$ cat config.mk
export PLATFORM = asap7
export DESIGN_NAME = seq_divider32_16
export DESIGN_NICKNAME = d
export VERILOG_FILES = /design/src/rtl/arith_pkg.sv /design/src/rtl/srcs_subtractor.sv /design/src/rtl/seq_divider32_16.sv
export SDC_FILE = /design/constraint.sdc
export NUM_CORES = 1
export LEC_CHECK = 0
export ABC_AREA = 1
export BUFFER_PORTS_ARGS = -buffer_cell BUFx4_ASAP7_75t_R
export CAP_MARGIN = 20
export CORE_ASPECT_RATIO = 1.75
export CORE_MARGIN = 1.5
export CORE_UTILIZATION = 35
export CORNER = BC
export CTS_CLUSTER_SIZE = 25
export DETAILED_ROUTE_END_ITERATION = 12
export SYNTH_ARGS = -nofsm -noshare
export SYNTH_HDL_FRONTEND = slang
export SYNTH_HIERARCHICAL = 1
export SYNTH_MINIMUM_KEEP_SIZE = 0
export SYNTH_SLANG_ARGS = --single-unit
$ cat constraint.sdc
# times in ps, capacitances in fF
create_clock -name clk -period 830 [get_ports clk]
set_input_delay 124.5 -clock clk [delete_from_list [all_inputs] [get_ports clk]]
set_output_delay 124.5 -clock clk [all_outputs]
set_load 2 [all_outputs]
$ cat src/rtl/arith_pkg.sv
// Shared widths and FSM encoding for the sequential arithmetic blocks.
package arith_pkg;

  localparam int DIVIDEND_W = 32;
  localparam int DIVISOR_W  = 16;
  localparam int CNT_W      = $clog2(DIVIDEND_W);

  typedef enum logic [1:0] {
    IDLE = 2'd0,
    CALC = 2'd1,
    DONE = 2'd2
  } div_state_e;

endpackage

$ cat src/rtl/srcs_subtractor.sv
// Square-root carry-select subtractor: diff = a - b computed as a + ~b + 1.
// Block widths grow 2,3,4,... so each block's select arrives as its sums settle.
module srcs_subtractor #(
  parameter int WIDTH = 17
) (
  input  logic [WIDTH-1:0] a_i,
  input  logic [WIDTH-1:0] b_i,
  output logic [WIDTH-1:0] diff_o,
  output logic             borrow_o
);

  function automatic int blk_lo(input int k);
    return 2 * k + (k * (k - 1)) / 2;
  endfunction

  function automatic int num_blocks();
    int k;
    k = 0;
    while (blk_lo(k) < WIDTH) k++;
    return k;
  endfunction

  localparam int NBLK = num_blocks();

  logic [WIDTH-1:0] b_n;
  logic [NBLK:0]    carry;

  assign b_n      = ~b_i;
  assign carry[0] = 1'b1;

  for (genvar k = 0; k < NBLK; k++) begin : g_blk
    localparam int LO = blk_lo(k);
    localparam int HI = ((blk_lo(k + 1) > WIDTH) ? WIDTH : blk_lo(k + 1)) - 1;
    localparam int BW = HI - LO + 1;

    logic [BW:0] sum0;
    logic [BW:0] sum1;

    // Both carry-in outcomes are formed up front; the incoming carry only selects.
    assign sum0 = {1'b0, a_i[HI:LO]} + {1'b0, b_n[HI:LO]};
    assign sum1 = sum0 + {{BW{1'b0}}, 1'b1};

    assign diff_o[HI:LO] = carry[k] ? sum1[BW-1:0] : sum0[BW-1:0];
    assign carry[k+1]    = carry[k] ? sum1[BW] : sum0[BW];
  end

  assign borrow_o = ~carry[NBLK];

endmodule

$ cat src/rtl/seq_divider32_16.sv
// Radix-2 restoring divider, one quotient bit per cycle, valid/ready on both sides.
// Handshake: a transfer happens on a rising edge where valid && ready; in_ready is high only in IDLE, out_valid only in DONE.
module seq_divider32_16
  import arith_pkg::*;
(
  input  logic                  clk,
  input  logic                  rst,
  input  logic                  in_valid,
  output logic                  in_ready,
  input  logic [DIVIDEND_W-1:0] dividend,
  input  logic [DIVISOR_W-1:0]  divisor,
  output logic                  out_valid,
  input  logic                  out_ready,
  output logic [DIVIDEND_W-1:0] quotient,
  output logic [DIVISOR_W-1:0]  remainder,
  output logic                  div_zero,
  output logic [1:0]            dbg_state_o
);

  div_state_e            state_q;
  logic [CNT_W-1:0]      cnt_q;
  logic [DIVIDEND_W-1:0] q_reg_q;
  logic [DIVISOR_W:0]    r_reg_q;
  logic [DIVISOR_W-1:0]  dsor_q;
  logic [DIVIDEND_W-1:0] quot_q;
  logic [DIVISOR_W-1:0]  rem_q;
  logic                  dz_q;

  logic [DIVISOR_W:0]    shift_d;
  logic [DIVISOR_W:0]    diff_w;
  logic                  borrow_w;
  logic [DIVISOR_W:0]    r_reg_d;
  logic [DIVIDEND_W-1:0] q_reg_d;

  srcs_subtractor #(.WIDTH(DIVISOR_W + 1)) u_sub (
    .a_i      (shift_d),
    .b_i      ({1'b0, dsor_q}),
    .diff_o   (diff_w),
    .borrow_o (borrow_w)
  );

  // Partial remainder stays below the divisor, so its top bit is always free for the shift.
  always_comb begin
    shift_d = {r_reg_q[DIVISOR_W-1:0], q_reg_q[DIVIDEND_W-1]};
    r_reg_d = borrow_w ? shift_d : diff_w;
    q_reg_d = {q_reg_q[DIVIDEND_W-2:0], ~borrow_w};
  end

  always_ff @(posedge clk) begin
    if (rst) begin
      state_q <= IDLE;
      cnt_q   <= '0;
      q_reg_q <= '0;
      r_reg_q <= '0;
      dsor_q  <= '0;
      quot_q  <= '0;
      rem_q   <= '0;
      dz_q    <= 1'b0;
    end else begin
      case (state_q)
        IDLE: begin
          if (in_valid) begin
            if (divisor != '0) begin
              dsor_q  <= divisor;
              q_reg_q <= dividend;
              r_reg_q <= '0;
              cnt_q   <= CNT_W'(DIVIDEND_W - 1);
              state_q <= CALC;
            end else begin
              quot_q  <= '1;
              rem_q   <= dividend[DIVISOR_W-1:0];
              dz_q    <= 1'b1;
              state_q <= DONE;
            end
          end
        end
        CALC: begin
          q_reg_q <= q_reg_d;
          r_reg_q <= r_reg_d;
          if (cnt_q == '0) begin
            quot_q  <= q_reg_d;
            rem_q   <= r_reg_d[DIVISOR_W-1:0];
            dz_q    <= 1'b0;
            state_q <= DONE;
          end else begin
            cnt_q <= cnt_q - CNT_W'(1);
          end
        end
        DONE: begin
          if (out_ready) state_q <= IDLE;
        end
        default: state_q <= IDLE;
      endcase
    end
  end

  assign in_ready    = (state_q == IDLE);
  assign out_valid   = (state_q == DONE);
  assign quotient    = quot_q;
  assign remainder   = rem_q;
  assign div_zero    = dz_q;
  assign dbg_state_o = state_q;

endmodule

==> results of run 1 <==
[state kept, by name, summed over array words and instances (netlist names)]
name / flops
dbg_state_o: 2
div_zero: 1
cnt_q: 5
q_reg_q: 32
remainder: 16
dsor_q: 16
r_reg_q: 16
quotient: 32
[final timing paths]
| check | slack, ps | from | end | depth (start not counted) |
|---|---|---|---|---|
| max | 354 | r_reg_q[8] | remainder[0] | 23 |
| min | 37 | div_zero | div_zero | 1 |
| max reg2reg | 354 | r_reg_q[8] | remainder[0] | 23 |
| min reg2reg | 37 | div_zero | div_zero | 1 |
[power groups by stage]
stage,sequential (uW),clock [uW],combinational (uW)
floorplan,274,0,234
global placement,277,0,264
detailed placement,277,0,266
CTS,272,374,267
global route,272,382,278
finish,271,369,265
[area by class of cell]
| type | count | area (um^2) | share of cell area, % |
|---|---|---|---|
| well taps | 174 | 5.07 | 3.88 |
| repair buffers | 113 | 11.6 | 8.90 |
| tie cells | 1 | 0.0437 | 0.0335 |
| clock inverters | 3 | 0.219 | 0.167 |
| multi-input cells | 587 | 65.4 | 50.0 |
| clock buffers | 27 | 7.57 | 5.79 |
| inverters | 130 | 5.77 | 4.42 |
| flip-flops and latches | 120 | 35.0 | 26.8 |
[worst reg2reg max path, stage delays in order, from the launching register on]
cell	delay, ps
DFFHQNx1	34
INVx1	17
INVx1	10
NOR2x1	15
INVx1	12
FAx1	23
AO221x1	25
OA21x2	18
FAx1	55
INVx1	13
NAND2x1	13
NOR2x1	10
OAI21x1	9
INVx1	10
AOI21x1	16
INVx1	11
AOI21x1	34
BUFx6f	26
INVx2	32
NAND2x1	19
AO21x1	21
OAI21x1	12
NAND3x1	20
AOI21x1	12
[per-stage QoR]
stage / cell area (um^2) / utilization (%) / hold slack (ps) / std cells / power [uW]
6_report: 131 / 41.2 / 37.2 / 1155 / 906
5_1_grt: 131 / 41.2 / 39.1 / 1155 / 932
4_1_cts: 131 / 41.2 / 37.4 / 1155 / 912
3_5_place_dp: 123 / 38.8 / 37.1 / 1125 / 543
3_3_place_gp: 122 / 38.6 / 36.4 / 1122 / 541
2_1_floorplan: 112 / - / 35.2 / 901 / 508
[routing by layer]
metal / track usage, % / vias to the layer above / part of all wire, %
M6: 0 / 0 / 0
M3: 13.8 / 240 / 51
M4: 2.04 / 42 / 7.2
M7: 0 / - / 0
M5: 2.24 / 0 / 2.4
M1: - / 2969 / -
M2: 14.3 / 3911 / 40
==> impl_results.md, run 1 <==
- CTS tree: built
- Synthesized area: 112 um^2
- Residual DRC: 0
- Die width: 16.5 um
- Status: finished clean
- First-pass GRT wire length: 3650 um
- CTS buffer count: 17
- Post-route setup slack: 354 ps
- Worst Setup Path Type: reg -> reg
- Routed vias: 7,162
- Routed len/inst: 2.01 um
- Most frequent cells in the layout: NAND2x1, INVx1, DFFHQNx1
- DP Worst Slack: 355 ps
- Die ar.: 441 um^2
- Total of max-cap violations: 0
- Relative slew slack: 13.7%
- Syn Inst Count: 901
- Post-CTS Setup Repair Bufs: 0
- Remaining Overflow, GRT: 0
- Peak supply drop: 2.07 mV
- Most frequent CP cell: INVx1
- Port Buffers: 104
- GP Congestion: 0.550
- CTS max path bufs: 2
- DRT Wirelength: 2320 um
- Total number of yosys warnings: 33
- M4 WL: 168 um
- Clock Latency Late Sink: 60 ps
- CTS sink cnt: 120
- Ant diodes: 0
- Slowest stage delay, CP: 55 ps
- Slowest CP cell: FAx1
- Min cycle time layout: 476 ps
- Part of the power in registers: 30.0%
- Pins Over Slew Limit: 0
- Vias in the first global route: 6,767
- Post-DR vias/cell: 6.20
- # IOs: 105
- Final Cycle Share: 57.3%
- Leak Pwr: 0.0837 uW
- CP max FO: 17
- Sw Pwr: 280 uW
- Core area: 317 um^2
- Wl on M2: 918 um
- Worst EP arrival: 524 ps
- Syn_area_per_cell: 0.124 um^2
- Combinational power share: 29.2%
- CTS H-tree lvls: 4
- CTS Hold Bufs: 0
- Synth-to-layout area growth: 16.6%
- Fin. Hold Viols: 0
- Setup TNS: 0 ps
- Die height: 26.7 um
- Total track usage: 6.65%
- Internal: 626 uW
- Fillers: 1,570
- CP top delay family: compound AO/OA/AOI/OAI gates
- Clk_skew: 4.82 ps
- P per Cell Area: 6930 mW/mm^2
- M3 routed WL: 1180 um
- Max Clk Rate: 2100 MHz
- Core Rows: 87
- Largest net degree at the start of global routing: 69
- Most common cell after layout, fill and taps aside: NAND2x1
- Buf/Inv on CP: 8
- Worst path cell trace: INVx1, INVx1, NOR2x1, INVx1, FAx1, AO221x1, OA21x2, FAx1, INVx1, NAND2x1, NOR2x1, OAI21x1, INVx1, AOI21x1, INVx1, AOI21x1, BUFx6f, INVx2, NAND2x1, AO21x1, OAI21x1, NAND3x1, AOI21x1
- Final setup viols: 0
- Post-DP HPWL: 1710 um
- Worst Tran Pin Value: 276 ps
- Startpoint types: flip-flop
- Crit end category: flip-flop
- CP required: 879 ps
- Clock Power Share: 40.8%
- CTS-repair resized insts: 0
- NumNets Final: 1,031
- Initial cell density of the core: 35.3%
- Root Buffer: BUFx8
- Ratio of cells with drive above 1 in the final layout: 25.1%
- RSZ-0062 raised after global routing: false
- Drt first-iter violations: 80
- Worst min path class: reg -> reg
- Switching portion of total power: 30.9%
- Synthesized net count: 962
- Clk slew on worst S/H paths: 9 ps
- Antenna-violating nets left: 0
- Drt first pass iters: 3
Power figures use the tool's default switching activity.
==> inputs of run 2 (changes only) <==
--- a/config.mk
+++ b/config.mk
@@ -5,7 +5,7 @@
 export SDC_FILE = /design/constraint.sdc
 export NUM_CORES = 1
 export LEC_CHECK = 0
-export ABC_AREA = 1
+export ABC_AREA = 0
 export BUFFER_PORTS_ARGS = -buffer_cell BUFx4_ASAP7_75t_R
 export CAP_MARGIN = 20
 export CORE_ASPECT_RATIO = 1.75
==> constraint.sdc (replaced) <==
# times in ps, capacitances in fF
create_clock -name clk -period 470 [get_ports clk]
set_input_delay 70.5 -clock clk [delete_from_list [all_inputs] [get_ports clk]]
set_output_delay 70.5 -clock clk [all_outputs]
set_load 2 [all_outputs]
==> run 2 against run 1 <==
  * Via count fell by 7.2%
  * Count of clock-buffer cells in the layout shrank 1
  * Non-clock buffer count is 3 lower
  * Global-route usage shrank 0.097 points
  * Clock skew up 0.86 ps
  * Die area is 10% lower
  * Critical path type unchanged
  * Critical endpoint is now remainder[5]
  * Largest power group unchanged
==> impl_results.md, run 2 <==
- Status: finished clean
- CTS buffer count: 17
- Die height: 25.2 um
- Min cycle time layout: 429 ps
- Final core utilization: 42.5%
- Slowest CP cell: FAx1
- Clock Latency Late Sink: 60 ps
- Worst EP arrival: 472 ps
- CP Launch Point: r_reg_q[5]
- RR Endpoint: remainder[5]
- Reg2Reg Depth: 17
- Startpoint types: flip-flop
- Antenna-violating nets left: 0
- Post-DR vias/cell: 6.71
- Beginning of the worst hold path: dividend[25]
- Core Rows: 81
- Post-DP HPWL: 1560 um
- Max Clk Rate: 2330 MHz
- CP required: 513 ps
- Routed len/inst: 2.15 um
- Total number of yosys warnings: 33
- Largest net degree at the start of global routing: 72
- Pins Over Slew Limit: 0
- CTS tree: built
- P per Cell Area: 12,900 mW/mm^2
- Ant diodes: 0
- Ratio of cells with drive above 1 in the final layout: 37.6%
- Routed vias: 6,645
- # IOs: 105
- Drt first-iter violations: 101
- Fin. Hold Viols: 0
- Worst Tran Pin Value: 211 ps
- Die width: 15.7 um
- Setup TNS: 0 ps
- NumNets Final: 877
- Port Buffers: 104
- Peak supply drop: 3.90 mV
- Crit end category: flip-flop
- Clk_skew: 5.68 ps
- R2R setup slack: 41 ps
- CP max FO: 32
- Worst min path class: in -> reg
- Worst path cell trace: INVx1, OR2x2, AND3x1, AO21x1, MAJx2, FAx1, INVx1, NAND3x2, AO21x2, OR4x1, OA211x2, INVx1, BUFx3, NAND2x1, AND3x1, OR5x1, OAI21x1
- Hold_ws: 32.3 ps
- Most common cell after layout, fill and taps aside: INVx1
- Initial cell density of the core: 35.7%
- Post-CTS Setup Repair Bufs: 0
- Final setup viols: 0
- Worst Hold Path EP: q_reg_q[25]
- Worst Setup Path Type: reg -> reg
- Residual DRC: 0
- Total of max-cap violations: 0
- Drt first pass iters: 4
- DRT Wirelength: 2130 um
- Most frequent CP cell: INVx1
- First-pass GRT wire length: 3300 um
- CTS max path bufs: 2
- GP Congestion: 0.519
- Vias in the first global route: 6,328
- CTS H-tree lvls: 4
- Remaining Overflow, GRT: 0
- Final Cycle Share: 91.3%
- Relative slew slack: 34.0%
- Synthesized area: 98.6 um^2
- CTS sink cnt: 120
- Slowest stage delay, CP: 50 ps
- CTS Hold Bufs: 0
- Most frequent cells in the layout: INVx1, DFFHQNx1, BUFx4
- Total track usage: 6.56%
- Root Buffer: BUFx8
- Die ar.: 395 um^2
- CTS-repair resized insts: 0
- Reg2reg start: r_reg_q[5]
- Clk slew on worst S/H paths: 10 ps
- Synthesized net count: 806
- Syn_area_per_cell: 0.132 um^2
- Leak Pwr: 0.0721 uW
- Hold Path Depth: 3
- Syn Inst Count: 745
- Core area: 276 um^2
- Synth-to-layout area growth: 19.2%
- Power, Total: 1520 uW
- RSZ-0062 raised after global routing: false
[run 2: cell types whose count changed in the layout (fill, tap and decap cells not counted), moves of 29 or more]
cell	change
OA21x2	-41
AOI21x1	-38
OA22x2	+32
OAI21x1	-58
NOR2x1	-65
AOI221x1	+29
NAND3x1	-51
NAND2x1	-125
[run 2: metrics by stage]
step,cells,worst slack [ps],instance area [um^2]
floorplan,745,57.0,98.6
global placement,959,53.5,109
detailed placement,959,49.9,109
CTS,991,44.2,118
global route,991,27.9,118
finish,991,41.0,118
[run 2: worst max path at each step]
stage / slack, ps / end
CTS: 44 / remainder[5]
detailed placement: 50 / remainder[5]
global placement: 54 / remainder[5]
global route: 28 / remainder[5]
finish: 41 / remainder[5]
floorplan: 57 / remainder[10]
[run 2: layout make-up]
class / count / area (um^2)
tie cells: 1 / 0.0437
clock buffers: 26 / 7.74
well taps: 162 / 4.72
flip-flops and latches: 120 / 35.0
multi-input cells: 428 / 52.3
repair buffers: 110 / 11.2
fillers: 1373 / 159
inverters: 138 / 6.04
clock inverters: 6 / 0.467
[run 2: per-layer routing]
metal | vias up | global-route usage [%] | share of wire [%] | routed length (um)
M2 | 3649 | 13.0 | 38 | 806
M4 | 65 | 2.12 | 5.3 | 114
M6 | 0 | 0 | 0 | 0
M5 | 0 | 2.17 | 3.3 | 70
M1 | 2676 | - | - | -
M7 | - | 0 | 0 | 0
M3 | 255 | 14.4 | 53 | 1140
[run 2: report_power, final]
part	leakage [uW]	switching, uW	internal [uW]
clock	0.00811	200	480
sequential	0.0194	28.1	456
combinational	0.0445	178	173
[run 2: worst max-delay path: cells and delay by family (launching register included)]
kind                       cells  cell delay (ps)
AOI/OAI and AO/OA              4               79
adders and majority gates      2               72
buffers and inverters          4               77
DFF                            1               38
and+or+nand+nor                7              135
==> inputs of run 3 (changes only) <==
--- a/config.mk
+++ b/config.mk
@@ -16,6 +16,4 @@
 export DETAILED_ROUTE_END_ITERATION = 12
 export SYNTH_ARGS = -nofsm -noshare
 export SYNTH_HDL_FRONTEND = slang
-export SYNTH_HIERARCHICAL = 1
-export SYNTH_MINIMUM_KEEP_SIZE = 0
 export SYNTH_SLANG_ARGS = --single-unit
==> run 3 against run 2 <==
  * Global-route usage rose by 0.60 points
  * Flip-flop and latch count unchanged
  * Clock power increased by 0.7%
  * Maximum frequency is 1.4% higher
  * Core utilization grew 0.58 points
  * Final cell count is 1.1% higher
  * Critical path type unchanged
==> impl_results.md, run 3 <==
- Switching portion of total power: 28.4%
- Core area: 268 um^2
- Relative slew slack: 48.9%
- Drt first pass iters: 4
- Post-DP HPWL: 1680 um
- CTS-repair resized insts: 0
- Syn Inst Count: 751
- Seq/Total Area, Yosys: 36.7%
- P per Cell Area: 13,900 mW/mm^2
- Synth-to-layout area growth: 21.2%
- Worst min path class: in -> reg
- Clock Latency Late Sink: 63 ps
- Top-count cell post-synth: INVx1
- Most frequent CP cell: INVx1
- Worst Setup Path Type: reg -> reg
- Total track usage: 7.16%
- Syn_area_per_cell: 0.127 um^2
- Die height: 24.8 um
- Sw Pwr: 456 uW
- Ratio of cells with drive above 1 in the final layout: 41.1%
- Drt first-iter violations: 114
- Die width: 15.5 um
- Vias in the first global route: 6,355
- Ant diodes: 0
- NumNets Final: 888
- DRT Wirelength: 2250 um
- R2R setup slack: 47 ps
- Synth Flop Type: DFFHQNx1
- Port Buffers: 104
- Synth cell count leaders: INVx1, DFFHQNx1, OA211x2, BUFx2, NAND2x1
- CP required: 514 ps
- Power, Total: 1610 uW
- Final setup viols: 0
- Worst EP arrival: 467 ps
- Pins Over Slew Limit: 0
- Worst path cell trace: INVx1, NAND2x1, FAx1, INVx1, MAJx2, MAJx2, FAx1, INVx1, OR5x1, AO21x1, OAI21x1, AND3x1, AO221x2
- Worst Tran Pin Value: 163 ps
- Synth cell types: 40
- Most common cell after layout, fill and taps aside: INVx1
- Yosys reg bits: 120
- Part of the power in registers: 30.6%
- Post-DR vias/cell: 6.90
- CTS tree: built
- Clk slew on worst S/H paths: 10 ps
- Total of max-cap violations: 0
- RSZ-0062 raised after global routing: false
- Combinational power share: 26.8%
- Leak Pwr: 0.0740 uW
- Setup TNS: 0 ps
- Ys async rst share: 0%
- Remaining Overflow, GRT: 0
- Slowest CP cell: OAI21x1
- Fillers: 1,376
- Area leader, netlist: DFFHQNx1
- Synthesized area: 95.4 um^2
- Routed vias: 6,911
- Clock Power Share: 42.6%
- Initial cell density of the core: 35.6%
- Status: finished clean
- CTS max path bufs: 2
- Routed len/inst: 2.25 um
- First-pass GRT wire length: 3470 um
- Antenna-violating nets left: 0
- CTS buffer count: 17
- Crit end category: flip-flop
- Die ar.: 385 um^2
- # IOs: 105
- Internal: 1150 uW
- CTS H-tree lvls: 4
- Most frequent cells in the layout: INVx1, DFFHQNx1, BUFx4
- CTS Hold Bufs: 0
- Dominant cells by area after synthesis: DFFHQNx1, OA211x2, INVx1
- CTS sink cnt: 120
- Startpoint types: flip-flop
- Total number of yosys warnings: 1
- Core Rows: 80
- Final Cycle Share: 90.0%
- Synthesized net count: 810
- Fin. Hold Viols: 0
- Post-CTS Setup Repair Bufs: 0
- Min cycle time layout: 423 ps
- Root Buffer: BUFx8
- Residual DRC: 0
- Area fraction of the dominant cell type after synthesis: 36.7%
- Slowest stage delay, CP: 57 ps
- Max Clk Rate: 2360 MHz
- Clk_skew: 10.4 ps
- Peak supply drop: 3.78 mV
- CP max FO: 17
- Largest net degree at the start of global routing: 42
- GP Congestion: 0.570
## run 3: metrics by stage
stage          hold slack [ps]  cell area, um^2  std cells  setup WS (ps)  utilization (%)
2_1_floorplan             36.6             95.4        751            107                -
3_3_place_gp              37.5              107        970           60.4             40.0
3_5_place_dp              37.7              107        970           54.5             40.0
4_1_cts                   36.6              116       1002           49.2             43.1
5_1_grt                   36.3              116       1002           30.0             43.1
6_report                  36.2              116       1002           46.9             43.1
## run 3: area by class of cell
cell class / count / area [um^2] / area share, %
multi-input combinational: 447 / 50.5 / 43.7
sequential: 120 / 35.0 / 30.3
timing repair buffer: 115 / 11.6 / 10.0
clock buffer: 28 / 7.89 / 6.82
inverter: 128 / 5.61 / 4.85
tap: 160 / 4.67 / 4.04
clock inverter: 4 / 0.394 / 0.340
## run 3: power by group through the flow
stage	Combinational, uW	Sequential [uW]	Clock [uW]
finish	431	491	685
global route	451	494	704
CTS	433	492	691
detailed placement	432	501	0
global placement	432	501	0
floorplan	371	493	0
## run 3: per-layer routing
layer / share of wire, % / GRT usage (%) / wire [um]
M2: 39 / 14.9 / 869
M3: 50 / 14.9 / 1140
M4: 7.1 / 2.53 / 161
M5: 3.7 / 2.47 / 84
M6: 0 / 0 / 0
M7: 0 / 0 / 0
## run 3: worst paths after layout
path                    start             end  cells after the start
setup / recovery   r_reg_q[8]     r_reg_q[15]                     13
hold / removal      out_ready  dbg_state_o[1]                      3
setup reg to reg   r_reg_q[8]     r_reg_q[15]                     13
hold reg to reg   q_reg_q[15]     q_reg_q[15]                      1
## run 3: kinds of logic after synthesis
group | count (synthesis) | synth area share [%]
AO/OA/AOI/OAI | 238 | 30.5
XOR/XNOR | 23 | 3.90
adder cells (fa/ha/maj) | 11 | 2.05
flip-flops | 120 | 36.7
buffers and inverters | 184 | 10.5
AND/OR/NAND/NOR | 175 | 16.4
## run 3: critical path, delay by kind of cell, from the launching register on
kind            cells  cell delay [ps]
compound gates      3              119
fa+ha+maj           4              111
simple gates        3               78
buf+inv             3               50
flops               1               42
